<file path="src/rtl/lock_pkg.sv">
// Shared encodings and default constants for the lock supervisor and the
// combination lock FSM it controls.
package lock_pkg;

  typedef enum logic [2:0] {
    S_IDLE    = 3'd0,
    S_ARMED   = 3'd1,
    S_WAIT    = 3'd2,
    S_CHECK   = 3'd3,
    S_OPEN    = 3'd4,
    S_LOCKOUT = 3'd5
  } sup_state_e;

  // Combination lock FSM states, kept here so both blocks agree on one encoding.
  typedef enum logic [2:0] {
    LK_START = 3'd0,
    LK_R1    = 3'd1,
    LK_L1    = 3'd2,
    LK_R2    = 3'd3,
    LK_OPEN  = 3'd4
  } lock_state_e;

  localparam int DEF_MAX_FAILS      = 3;
  localparam int DEF_LOCKOUT_CYCLES = 50000000;
  localparam int DEF_IDLE_TIMEOUT   = 25000000;
  localparam int DEF_TMR_W          = 26;

endpackage

</file>
<file path="src/rtl/lock_timer.sv">
// Loadable down-counter shared by the inactivity and lockout timeouts.
// Holds at zero instead of wrapping.
module lock_timer #(
  parameter int TMR_W = 26
) (
  input  logic             clk,
  input  logic             rst,
  input  logic             load,
  input  logic [TMR_W-1:0] load_val,
  input  logic             dec,
  output logic             zero
);

  logic [TMR_W-1:0] cnt_q, cnt_d;

  always_comb begin
    cnt_d = cnt_q;
    if (load)                   cnt_d = load_val;
    else if (dec && cnt_q != '0) cnt_d = cnt_q - TMR_W'(1);
  end

  always_ff @(posedge clk or posedge rst) begin
    if (rst) cnt_q <= '0;
    else     cnt_q <= cnt_d;
  end

  assign zero = (cnt_q == '0);

endmodule

</file>
<file path="src/rtl/lock_attempt_supervisor.sv">
// Front-panel supervisor for the combination lock: forwards presses, counts
// failed attempts, enforces a timed lockout and abandons idle sequences.
module lock_attempt_supervisor
  import lock_pkg::*;
#(
  parameter int MAX_FAILS      = DEF_MAX_FAILS,
  parameter int LOCKOUT_CYCLES = DEF_LOCKOUT_CYCLES,
  parameter int IDLE_TIMEOUT   = DEF_IDLE_TIMEOUT,
  parameter int TMR_W          = DEF_TMR_W
) (
  input  logic       Clk,
  input  logic       South,
  input  logic       Right,
  input  logic       Left,
  input  logic       Center,
  input  logic       Locked,
  output logic       CenterPulse,
  output logic       LockRst,
  output logic       Lockout,
  output logic       Alarm,
  output logic [1:0] FailCount,
  output logic [2:0] State
);

  // The timer expires on the cycle after it reads zero, so loading N-1 gives
  // exactly N cycles of timeout.
  localparam logic [TMR_W-1:0] IDLE_LD = TMR_W'(IDLE_TIMEOUT - 1);
  localparam logic [TMR_W-1:0] LOCK_LD = TMR_W'(LOCKOUT_CYCLES - 1);

  sup_state_e       st_q, st_d;
  logic             center_q, center_d;
  logic             cp_q, cp_d, lrst_q, lrst_d, lko_q, lko_d, alarm_q, alarm_d;
  logic [1:0]       fail_q, fail_d;
  logic             t_load, t_dec, t_zero;
  logic [TMR_W-1:0] t_val;
  logic             press, dial;

  assign press    = Center & ~center_q;
  assign dial     = Right | Left;
  assign center_d = Center;

  always_comb begin
    st_d    = st_q;
    cp_d    = 1'b0;
    lrst_d  = 1'b0;
    lko_d   = 1'b0;
    alarm_d = alarm_q;
    fail_d  = fail_q;
    t_load  = 1'b0;
    t_val   = IDLE_LD;
    t_dec   = 1'b0;
    case (st_q)
      S_IDLE: begin
        if (dial) begin
          st_d   = S_ARMED;
          t_load = 1'b1;
        end
      end
      S_ARMED: begin
        // A press beats a coincident expiry; dial activity also keeps it alive.
        if (press) begin
          cp_d   = 1'b1;
          st_d   = S_WAIT;
          t_load = 1'b1;
        end else if (dial) begin
          t_load = 1'b1;
        end else if (t_zero) begin
          lrst_d = 1'b1;
          st_d   = S_IDLE;
        end else begin
          t_dec  = 1'b1;
        end
      end
      S_WAIT: st_d = S_CHECK;
      S_CHECK: begin
        if (!Locked) begin
          st_d   = S_OPEN;
          fail_d = 2'd0;
        end else if ((int'(fail_q) + 1) < MAX_FAILS) begin
          fail_d = fail_q + 2'd1;
          lrst_d = 1'b1;
          st_d   = S_IDLE;
        end else begin
          fail_d  = 2'(MAX_FAILS);
          t_load  = 1'b1;
          t_val   = LOCK_LD;
          alarm_d = 1'b1;
          lko_d   = 1'b1;
          lrst_d  = 1'b1;
          st_d    = S_LOCKOUT;
        end
      end
      S_OPEN: begin
        if (Locked)     st_d = S_IDLE;
        else if (press) cp_d = 1'b1;
      end
      S_LOCKOUT: begin
        if (t_zero) begin
          st_d    = S_IDLE;
          fail_d  = 2'd0;
          alarm_d = 1'b0;
        end else begin
          lko_d  = 1'b1;
          lrst_d = 1'b1;
          t_dec  = 1'b1;
        end
      end
      default: st_d = S_IDLE;
    endcase
  end

  always_ff @(posedge Clk or posedge South) begin
    if (South) begin
      st_q     <= S_IDLE;
      center_q <= 1'b0;
      cp_q     <= 1'b0;
      lrst_q   <= 1'b0;
      lko_q    <= 1'b0;
      alarm_q  <= 1'b0;
      fail_q   <= 2'd0;
    end else begin
      st_q     <= st_d;
      center_q <= center_d;
      cp_q     <= cp_d;
      lrst_q   <= lrst_d;
      lko_q    <= lko_d;
      alarm_q  <= alarm_d;
      fail_q   <= fail_d;
    end
  end

  lock_timer #(.TMR_W(TMR_W)) u_tmr (
    .clk      (Clk),
    .rst      (South),
    .load     (t_load),
    .load_val (t_val),
    .dec      (t_dec),
    .zero     (t_zero)
  );

  assign CenterPulse = cp_q;
  assign LockRst     = lrst_q;
  assign Lockout     = lko_q;
  assign Alarm       = alarm_q;
  assign FailCount   = fail_q;
  assign State       = st_q;

endmodule

</file>
<file path="config.mk">
export PLATFORM = ihp-sg13g2
export DESIGN_NAME = lock_attempt_supervisor
export DESIGN_NICKNAME = d
export VERILOG_FILES = /design/src/rtl/lock_pkg.sv /design/src/rtl/lock_timer.sv /design/src/rtl/lock_attempt_supervisor.sv
export SDC_FILE = /design/constraint.sdc
export NUM_CORES = 1
export LEC_CHECK = 0
export BUFFER_PORTS_ARGS = -buffer_cell sg13g2_buf_2
export CAP_MARGIN = 20
export CORE_MARGIN = 18
export CORE_UTILIZATION = 35
export DETAILED_ROUTE_END_ITERATION = 6
export RECOVER_POWER = 25
export SETUP_SLACK_MARGIN = 0.5
export SYNTH_ARGS = -nofsm -noshare
export SYNTH_HDL_FRONTEND = slang
export SYNTH_SLANG_ARGS = --single-unit
</file>
<file path="constraint.sdc">
create_clock -name Clk -period 2.06 [get_ports Clk]
set_clock_uncertainty 0.15 [all_clocks]
set_input_delay 0.309 -clock Clk [delete_from_list [all_inputs] [get_ports Clk]]
set_output_delay 0.309 -clock Clk [all_outputs]
set_load 0.05 [all_outputs]
</file>
==> reports/qor.csv, run 1 <==
stage;metric;value;unit
clock_tree;numCtsBuffers;9;
detailed_routing;drc;0;
detailed_routing;ant_nets;0;
floorplanning;rows;26;
grt;antenna_found_initial;0;
critical_path;crit_type;reg2reg;
synth;ys_seq_area_share;50.2;%
synth;syn_area;0.00351;sq mm
detailed_routing;drt_iter0_markers;111;
power_and_ir_drop;p_comb_share;28.8;%
run;maxCapViolCount;0;
clock_tree;cts_tree;built;
synth;synth.distinct_cells;27;
placement;gp_congestion;0.479;
synth;yosysMostFrequentCell;dfrbpq_1;
clock_tree;hold_buffers;0;
sta;drv_fanout;0;
floorplanning;die_y;136;microns
sta;report.final.slew_viol_count;0;
placement;hpwl;4.46;mm
grt;grt_usage;4.93;%
floorplanning;coreArea;0.00981;sq mm
cells_and_area;nets;284;
worst_hold_path;min_path_type;in2reg;
synth;synthCells;216;
grt;grt_pass1_vias;1714;
placement;portBuffers;14;
synth;yosys-top-cells-count;36 x dfrbpq_1, 22 x nand2_1, 17 x nor2_1, 16 x nand3_1, 15 x a21oi_1;
sta;hold_viol_final;0;
cells_and_area;finish.utilization;42.6;%
detailed_routing;vias;1759;
sta;fmax;642;MHz
sta;setup_slack;0.501;ns
detailed_routing;route.metal3.wl;2.82;mm
synth;syn_avg_cell_area;16.3;sq um
floorplanning;dieArea;0.0185;sq mm
critical_path;reg2reg_from;u_tmr.cnt_q[17];
synth;ys_warn_count;1;
run_status;outcome;finished clean;
floorplanning;start_util;35.8;%
cells_and_area;diodes;0;
worst_hold_path;hold_depth;1;
power_and_ir_drop;p_leak;365;nW
clock_tree;insertion_delay;0.23;ns
clock_tree;cts_sinks;36;
grt;grt_pass1_wl;10.1;mm
power_and_ir_drop;p_clk_share;16.1;%
sta;post-route-period-util;75.7;%
worst_hold_path;holdPathEnd;center_q;
critical_path;end_kind;register;
critical_path;rr_worst_depth;8;
clock_tree;clock-root-buffer;buf_4;
critical_path;cp-start-kind;register;
detailed_routing;post_drt_via_cell_ratio;6.28;
critical_path;required;2.01;ns
synth;synth-seq-cells;36;
power_and_ir_drop;p_seq_share;55.1;%
floorplanning;ios;15;
placement;dpl_worst_slack;0.309;ns
worst_hold_path;hp-start;Center;
sta;worstMarginPinSlew;0.290;ns
synth;yosys.area.top_type;dfrbpq_1;
synth;synth_nets;222;
clock_tree;cts_max_path_buffers;2;
floorplanning;taps;0;
clock_tree;clk_pin_slew;0.04;ns
grt;grt_overflow;0;
sta;finalSetupTns;0;ns
power_and_ir_drop;powerDensity;490;mW/mm^2
sta;setup_violations;0;
clock_tree;htreeDepth;3;
power_and_ir_drop;p_int;1.43;mW
power_and_ir_drop;switchingPower;617;uW
critical_path;rrSetupSlack;0.50;ns
critical_path;r2r-end;u_tmr.cnt_q[16];
sta;layout_min_cycle_time;1.56;ns
synth;synthTopCellsByArea;dfrbpq_1 50%, nand2_1 4.5%, nand3_1 4.1%;
detailed_routing;drt-metal2-wl;3.40;mm
detailed_routing;wl_per_cell;23.2;microns
power_and_ir_drop;vdd_ir_drop_max;0.00342;V
detailed_routing;wl_metal4;269;microns
cells_and_area;area_growth;19.1;%
critical_path;arrival;1.51;ns
detailed_routing;first_pass_iters;4;
synth;synth.top_cell.area_share;50.2;%
detailed_routing;wirelength;6.51;mm
synth;ys.flop_type;dfrbpq_1;
cells_and_area;drive_gt1_share;19.3;%
critical_path;worst-path-max-fanout;5;
grt;grt_max_degree;9;
floorplanning;die_w;136;microns
sta;rsz0062_at_grt;true;
power_and_ir_drop;swShare;30.1;%
sta;max-slew-margin-rel;88.4;%
cells by family after synthesis:
logic type	synth area share, %
simple gates	31.0
flops	50.2
buf+inv	2.43
xor+xnor	6.20
mux	0.517
compound gates	9.61
cells in the final DEF (no fill, tap or decap), drive strengths merged:
| master | Yosys | routed |
|---|---|---|
| nand3b | 5 | 5 |
| or3 | 3 | 3 |
| or4 | 6 | 6 |
| xor2 | 9 | 9 |
| and2 | 5 | 5 |
| a21o | 2 | 2 |
| and3 | 1 | 1 |
| a22oi | 4 | 4 |
| buf | 5 | 65 |
| nor3 | 13 | 13 |
| a221oi | 1 | 1 |
| o21ai | 13 | 13 |
| nor2b | 4 | 4 |
| or2 | 4 | 4 |
| a21oi | 15 | 15 |
| mux2 | 1 | 1 |
| nand2 | 22 | 22 |
| nor2 | 17 | 17 |
| and4 | 1 | 1 |
| nand4 | 4 | 4 |
| nor4 | 9 | 9 |
| xnor2 | 6 | 6 |
| inv | 9 | 13 |
| dfrbpq | 36 | 36 |
| nand2b | 5 | 5 |
| nand3 | 16 | 16 |
power by group through the flow:
stage               registers (mW)  logic (mW)  clock network (mW)
floorplan                     1.19       0.300                   0
global placement              1.13       0.521                   0
detailed placement            1.13       0.522                   0
CTS                           1.12       0.544               0.337
global route                  1.14       0.646               0.364
finish                        1.13       0.590               0.331
sequential cells by signal, summed over array words and instances, names as in the netlist:
| register | count |
|---|---|
| FailCount | 2 |
| Alarm | 1 |
| State | 3 |
| CenterPulse | 1 |
| LockRst | 1 |
| u_tmr.cnt_q | 26 |
| Lockout | 1 |
| center_q | 1 |
repair_timing:
| action | CTS | global route |
|---|---|---|
| endpoints found under the setup margin | 19 | 23 |
| gates resized for setup | 3 | 25 |
| pin swaps | 5 | 18 |
| endpoints found under the hold margin | 0 | 0 |
| setup buffers | 9 | 19 |
layout make-up:
type	count	area [sq um]
clock buffer	9	131
clock inverter	4	21.8
fill	628	5630
inverter	9	49.0
multi-input combinational	166	1740
sequential	36	1780
timing repair buffer	56	455
per-layer routing:
metal	share of wire, %	global-route usage [%]
Metal2	52	12.5
Metal3	43	7.76
Metal4	4.1	0
Metal5	0.18	0
critical path: stages (launching register included):
cell,delay (ns)
dfrbpq_2,0.20
or4_1,0.28
nor4_2,0.17
a221oi_1,0.17
buf_1,0.12
buf_2,0.10
nand3b_1,0.06
xor2_1,0.11
a21oi_1,0.07
worst max path at each step:
stage                     slack [ns]             from  depth (start not counted)         endpoint
final                           0.50  u_tmr.cnt_q[17]                          8  u_tmr.cnt_q[16]
after global routing            0.46  u_tmr.cnt_q[17]                          8  u_tmr.cnt_q[17]
after CTS                       0.50  u_tmr.cnt_q[17]                          8  u_tmr.cnt_q[16]
after detailed placement        0.31            Right                          8  u_tmr.cnt_q[12]
after global placement          0.39   u_tmr.cnt_q[6]                          7  u_tmr.cnt_q[16]
after floorplan                 0.58         State[0]                          7   u_tmr.cnt_q[4]
metrics by stage:
stage / hold WS [ns] / power, mW / area (sq um) / cells
5_1_grt: 0.0138 / 2.15 / 4180 / 280
3_5_place_dp: 0.136 / 1.65 / 3710 / 239
2_1_floorplan: 0.137 / 1.49 / 3510 / 216
6_report: 0.0325 / 2.05 / 4180 / 280
3_3_place_gp: 0.129 / 1.65 / 3710 / 239
4_1_cts: 0.0204 / 2.00 / 3960 / 261
No activity file was read; power rests on OpenSTA's default activity.
==> run 2, diff against run 1 <==
Clock period 2.06 ns to 1.5 ns, I/O delays scaled along.
==> run 2 against run 1 <==
Compared with the run above:
- clock power up 48%
- global-route usage up 0.42 points
- sequential share of layout area down 2.4 points
- highest routed layer unchanged
- largest power group unchanged
- sequential cell count unchanged
- die area unchanged
- register-to-register slack worse by 0.45 ns
- count of clock-buffer cells in the layout up 3
- worst hold slack better by 0.031 ns
==> reports/qor.csv, run 2 (synthesis results as in run 1) <==
stage;metric;value;unit
run_status;outcome;finished clean;
sta;worstMarginPinSlew;0.243;ns
detailed_routing;drc;0;
cells_and_area;final_cell_mix;54 x buf_1, 20 x dfrbpq_2;
sta;setup_slack;0.0476;ns
sta;max-slew-margin-rel;90.3;%
placement;portBuffers;14;
clock_tree;cts_max_path_buffers;2;
sta;fmax;689;MHz
floorplanning;coreArea;0.00981;sq mm
placement;gp_congestion;0.472;
worst_hold_path;min_path_type;in2reg;
placement;dp.cells;254;
critical_path;cp-start-kind;register;
clock_tree;insertion_delay;0.23;ns
critical_path;crit_type;reg2reg;
sta;layout_min_cycle_time;1.45;ns
critical_path;reg2reg_from;u_tmr.cnt_q[25];
clock_tree;cts_sinks;36;
detailed_routing;wirelength;6.66;mm
sta;post-route-period-util;96.8;%
placement;place_area;0.00386;sq mm
clock_tree;cts_tree;built;
cells_and_area;finish.utilization;45.5;%
critical_path;worst-path-max-fanout;6;
cells_and_area;diodes;0;
cells_and_area;regMostFlops;u_tmr.cnt_q;
grt;top_usage_layer;Metal2;
cells_and_area;stdcell_area;0.00447;sq mm
grt;grt_pass1_wl;11.0;mm
detailed_routing;ant_nets;0;
critical_path;arrival;1.41;ns
grt;use_metal2;13.9;%
sta;finalSetupTns;0;ns
grt;grt_util_metal3;8.12;%
cells_and_area;area_growth;27.2;%
floorplanning;die_w;136;microns
detailed_routing;drt_iter0_markers;120;
cells_and_area;drive_gt1_share;24.7;%
cells_and_area;finalNonFillerCells;300;
cells_and_area;nets;301;
clock_tree;htreeDepth;3;
worst_hold_path;hp-start;Center;
sta;report.final.slew_viol_count;0;
detailed_routing;vias;1859;
floorplanning;ios;15;
power_and_ir_drop;powerDensity;660;mW/mm^2
critical_path;end_kind;register;
grt;grt_usage;5.35;%
detailed_routing;post_drt_via_cell_ratio;6.20;
sta;hold_viol_final;0;
grt;antenna_found_initial;0;
grt;grt_max_degree;9;
floorplanning;rows;26;
floorplanning;dieArea;0.0185;sq mm
sta;whs;0.0640;ns
floorplanning;taps;0;
placement;hpwl;4.68;mm
floorplanning;die_y;136;microns
grt;grt_overflow;0;
detailed_routing;wl_per_cell;22.2;microns
critical_path;required;1.45;ns
sta;setup_violations;0;
placement;dpl_worst_slack;0.0105;ns
clock_tree;numCtsBuffers;9;
grt;gr-usage-metal4;0;%
run;maxCapViolCount;0;
critical_path;crit_path_start;u_tmr.cnt_q[25];
cells_and_area;final_common_cell;buf_1;
clock_tree;clk_pin_slew;0.04;ns
cells_and_area;largest_register_ffs;26;
grt;grt_pass1_vias;1821;
sta;drv_fanout;0;
power_and_ir_drop;vdd_ir_drop_max;0.00449;V
clock_tree;clock-root-buffer;buf_4;
power_and_ir_drop;p_total;2.95;mW
sta;rsz0062_at_grt;true;
floorplanning;start_util;35.8;%
power_and_ir_drop;p_leak;358;nW
detailed_routing;first_pass_iters;4;
run 2: cell types whose count changed in the layout (fill, tap and decap cells not counted), moves of 2 or more:
cell / before / now
buf_1: 38 / 54
buf_4: 12 / 9
buf_8: 0 / 5
dfrbpq_1: 25 / 16
dfrbpq_2: 11 / 20
nand2_1: 18 / 16
nand2_2: 4 / 6
nor2_1: 17 / 15
nor2_2: 0 / 2
nor3_1: 11 / 7
nor3_2: 2 / 6
run 2: path summary, 6_finish.rpt:
path	cells past startpoint	end	slack [ns]
setup / recovery	7	u_tmr.cnt_q[11]	0.05
hold / removal	3	CenterPulse	0.06
setup reg to reg	7	u_tmr.cnt_q[11]	0.05
hold reg to reg	2	Alarm	0.15
max in group asynchronous	4	u_tmr.cnt_q[23]	0.60
min in group asynchronous	2	u_tmr.cnt_q[6]	0.22
run 2: worst max-delay path, stage by stage (launching register included):
cell,delay (ns)
dfrbpq_2,0.21
or4_1,0.23
nor4_2,0.18
a221oi_1,0.16
buf_2,0.14
nand3_1,0.07
xor2_1,0.11
a21oi_1,0.07
run 2: routing by layer:
layer	vias up	routed length (microns)	part of all wire (%)
Metal5	-	16	0.24
Metal4	2	127	1.9
Metal3	42	2780	42
Metal2	857	3730	56
Metal1	958	-	-
run 2: cell type report:
cell class / count / area [sq um]
clock buffers: 12 / 152
fillers: 592 / 5350
inverters: 9 / 49.0
multi-input cells: 166 / 1790
repair buffers: 73 / 650
clock inverters: 4 / 21.8
flip-flops and latches: 36 / 1800
run 2: repair_timing:
| item | in CTS | in global routing |
|---|---|---|
| resized for setup | 32 | 14 |
| hold buffers | 1 | 0 |
| endpoints found under the hold margin | 1 | 0 |
| pin swaps | 23 | 29 |
| setup endpoints to repair | 35 | 37 |
| setup buffers | 15 | 14 |
run 2: power by group:
part	internal, mW	total (mW)	switching, mW
Sequential	1.46	1.54	0.0844
Combinational	0.359	0.919	0.560
Clock	0.250	0.489	0.239
==> run 3, diff against run 2 <==
Settings changed: ABC_AREA set to 1.
==> run 3 against run 2 <==
Compared with the run above:
- the flow now finishes with violations (negative setup slack)
- wire length shrank 4.9%
- via count is 1.9% lower
- clock power is essentially flat
- largest cell class unchanged
- largest power group unchanged
- highest routed layer is now Metal4
==> reports/qor.csv, run 3 <==
stage;metric;value;unit
clock_tree;cts_max_path_buffers;2;
detailed_routing;drt-metal2-wl;3.66;mm
critical_path;rrSetupSlack;-0.32;ns
cells_and_area;final_common_cell;buf_1;
synth;synth.top_cell.area_share;50.6;%
cells_and_area;nets;349;
detailed_routing;ant_nets;0;
critical_path;max_stage_delay;0.19;ns
synth;synthTopCellsByArea;dfrbpq_1 51%, nand2_1 9.4%, o21ai_1 6.8%;
power_and_ir_drop;powerDensity;713;mW/mm^2
detailed_routing;route.metal3.wl;2.58;mm
placement;gp_congestion;0.450;
critical_path;path_common_cell;nor3_2;
grt;grt_overflow;0;
critical_path;cp-start-kind;register;
synth;yosys-top-cells-count;45 x nand2_1, 40 x inv_1, 36 x dfrbpq_1, 29 x nor2_1, 26 x o21ai_1;
run;maxCapViolCount;0;
critical_path;worst-path-max-fanout;7;
sta;report.final.slew_viol_count;0;
synth;yosys.area.top_type;dfrbpq_1;
grt;grt_usage;5.00;%
worst_hold_path;min_path_type;in2reg;
critical_path;crit_type;reg2reg;
cells_and_area;area_growth;32.4;%
synth;ys_warn_count;1;
floorplanning;dieArea;0.0184;sq mm
sta;fmax;551;MHz
sta;layout_min_cycle_time;1.82;ns
sta;worstMarginPinSlew;0.292;ns
clock_tree;htreeDepth;3;
synth;syn_area;0.00349;sq mm
detailed_routing;drc;0;
critical_path;arrival;1.78;ns
cells_and_area;drive_gt1_share;23.6;%
placement;hpwl;4.67;mm
grt;grt_pass1_vias;1838;
detailed_routing;drt_iter0_markers;86;
clock_tree;numCtsBuffers;9;
clock_tree;cts_tree;built;
cells_and_area;final_cell_mix;59 x buf_1, 44 x inv_1, 33 x dfrbpq_1;
sta;setup_slack;-0.316;ns
detailed_routing;wl_metal4;83;microns
sta;setup_violations;33;
critical_path;path_buf_inv;3;
critical_path;crit_cells;14;
sta;max-slew-margin-rel;88.3;%
synth;ys.flop_type;dfrbpq_1;
power_and_ir_drop;vdd_ir_drop_max;0.0107;V
critical_path;crit_path_top_delay_cell;dfrbpq_2;
cells_and_area;stdcell_area;0.00462;sq mm
synth;synth.distinct_cells;22;
floorplanning;coreArea;0.00977;sq mm
worst_hold_path;hold_depth;5;
sta;whs;0.0795;ns
critical_path;required;1.46;ns
clock_tree;clk_pin_slew;0.04;ns
detailed_routing;wl_per_cell;18.2;microns
synth;synth_nets;254;
sta;rsz0062_at_grt;true;
clock_tree;insertion_delay;0.23;ns
critical_path;rr_worst_depth;14;
floorplanning;die_y;136;microns
synth;ys_seq_area_share;50.6;%
synth;syn_avg_cell_area;14.1;sq um
sta;hold_viol_final;0;
placement;portBuffers;14;
floorplanning;die_w;136;microns
floorplanning;rows;26;
clock_tree;clock-root-buffer;buf_4;
run_status;violations;negative setup slack;
cells_and_area;diodes;0;
floorplanning;taps;0;
grt;antenna_found_initial;0;
detailed_routing;post_drt_via_cell_ratio;5.24;
synth;synth-seq-cells;36;
synth;yosysMostFrequentCell;nand2_1;
floorplanning;ios;15;
critical_path;end_kind;register;
power_and_ir_drop;p_leak;343;nW
detailed_routing;vias;1823;
cells_and_area;largest_register_ffs;26;
grt;grt_max_degree;9;
run_status;outcome;complete, but fails checks;
sta;post-route-period-util;121;%
sta;finalSetupTns;-8.81;ns
critical_path;crit_chain;nor3_2 -> nand4_1 -> buf_4 -> nor3_2 -> nand4_1 -> nor3_2 -> buf_2 -> nand3_1 -> nor2_2 -> nor2b_2 -> buf_4 -> nand3_1 -> nand2_1 -> nand2_1;
clock_tree;cts_sinks;36;
cells_and_area;regMostFlops;u_tmr.cnt_q;
detailed_routing;first_pass_iters;4;
grt;grt_pass1_wl;10.2;mm
floorplanning;start_util;35.7;%
sta;drv_fanout;0;
detailed_routing;wirelength;6.33;mm
placement;place_area;0.00403;sq mm
critical_path;path_delay_family;simple AND/OR/NAND/NOR gates;
synth;synthCells;248;
-- run 3: cell count changes in the layout (fill, tap and decap cells not counted), moves of 6 or more --
cell      previous run  this run
inv_1               13        44
a21oi_1             15         8
nand2_1             16        25
xor2_1               9         0
nand2_2              6        22
or4_1                6         0
a21oi_2              0         9
nor4_2               7         0
dfrbpq_1            16        33
o21ai_1             13        26
dfrbpq_2            20         3
nor2_1              15        25
-- run 3: per-layer routing --
layer   up-vias  part of all wire, %  track usage, %
Metal5        -                    0               0
Metal4        0                  1.3               0
Metal3       19                   41            7.94
Metal2      771                   58            12.6
Metal1     1033                    -               -
-- run 3: worst paths after layout --
path                                   end             from
max in group asynchronous   u_tmr.cnt_q[9]            South
min in group asynchronous  u_tmr.cnt_q[23]            South
max                         u_tmr.cnt_q[4]   u_tmr.cnt_q[0]
max reg2reg                 u_tmr.cnt_q[4]   u_tmr.cnt_q[0]
min reg2reg                u_tmr.cnt_q[24]  u_tmr.cnt_q[24]
min                            CenterPulse           Center
-- run 3: worst min-delay path: stages --
cell,delay (ns)
buf_2,0.06
inv_1,0.03
nor2_1,0.04
inv_1,0.04
a21oi_1,0.03
-- run 3: repair_timing --
action	CTS	global route
resized for setup	30	24
pin swaps	7	4
endpoints found under the hold margin	1	0
hold buffers	1	0
setup buffers	9	8
endpoints found under the setup margin	34	38
-- run 3: cells by family (layout without fill, tap and decap cells) --
kind of cell / after synthesis / count (layout) / synth area share (%)
buffers and inverters: 44 / 144 / 7.49
and+or+nand+nor: 118 / 118 / 28.2
xor gates and xnor gates: 2 / 2 / 0.832
DFF: 36 / 36 / 50.6
AOI/OAI and AO/OA: 48 / 48 / 12.9
-- run 3: where the power goes --
part	total [mW]	internal [mW]	switching (mW)
combinational	1.22	0.506	0.716
clock	0.488	0.250	0.237
sequential	1.58	1.51	0.0693
total	3.29	2.27	1.02
-- run 3: through the flow --
stage	worst slack [ns]	power, mW	std cells	util (%)
after floorplan	-0.508	2.27	248	-
after global placement	-0.264	2.55	314	41.3
after detailed placement	-0.278	2.57	314	41.3
after CTS	-0.292	3.19	340	45.5
after global routing	-0.468	3.48	348	47.3
final	-0.316	3.29	348	47.3
-- run 3: cell type report --
type                       count  area (sq um)
inverter                      40           218
sequential                    36          1770
clock buffer                  12           152
fill                         617          5150
timing repair buffer          88           855
multi-input combinational    168          1600
clock inverter                 4          21.8
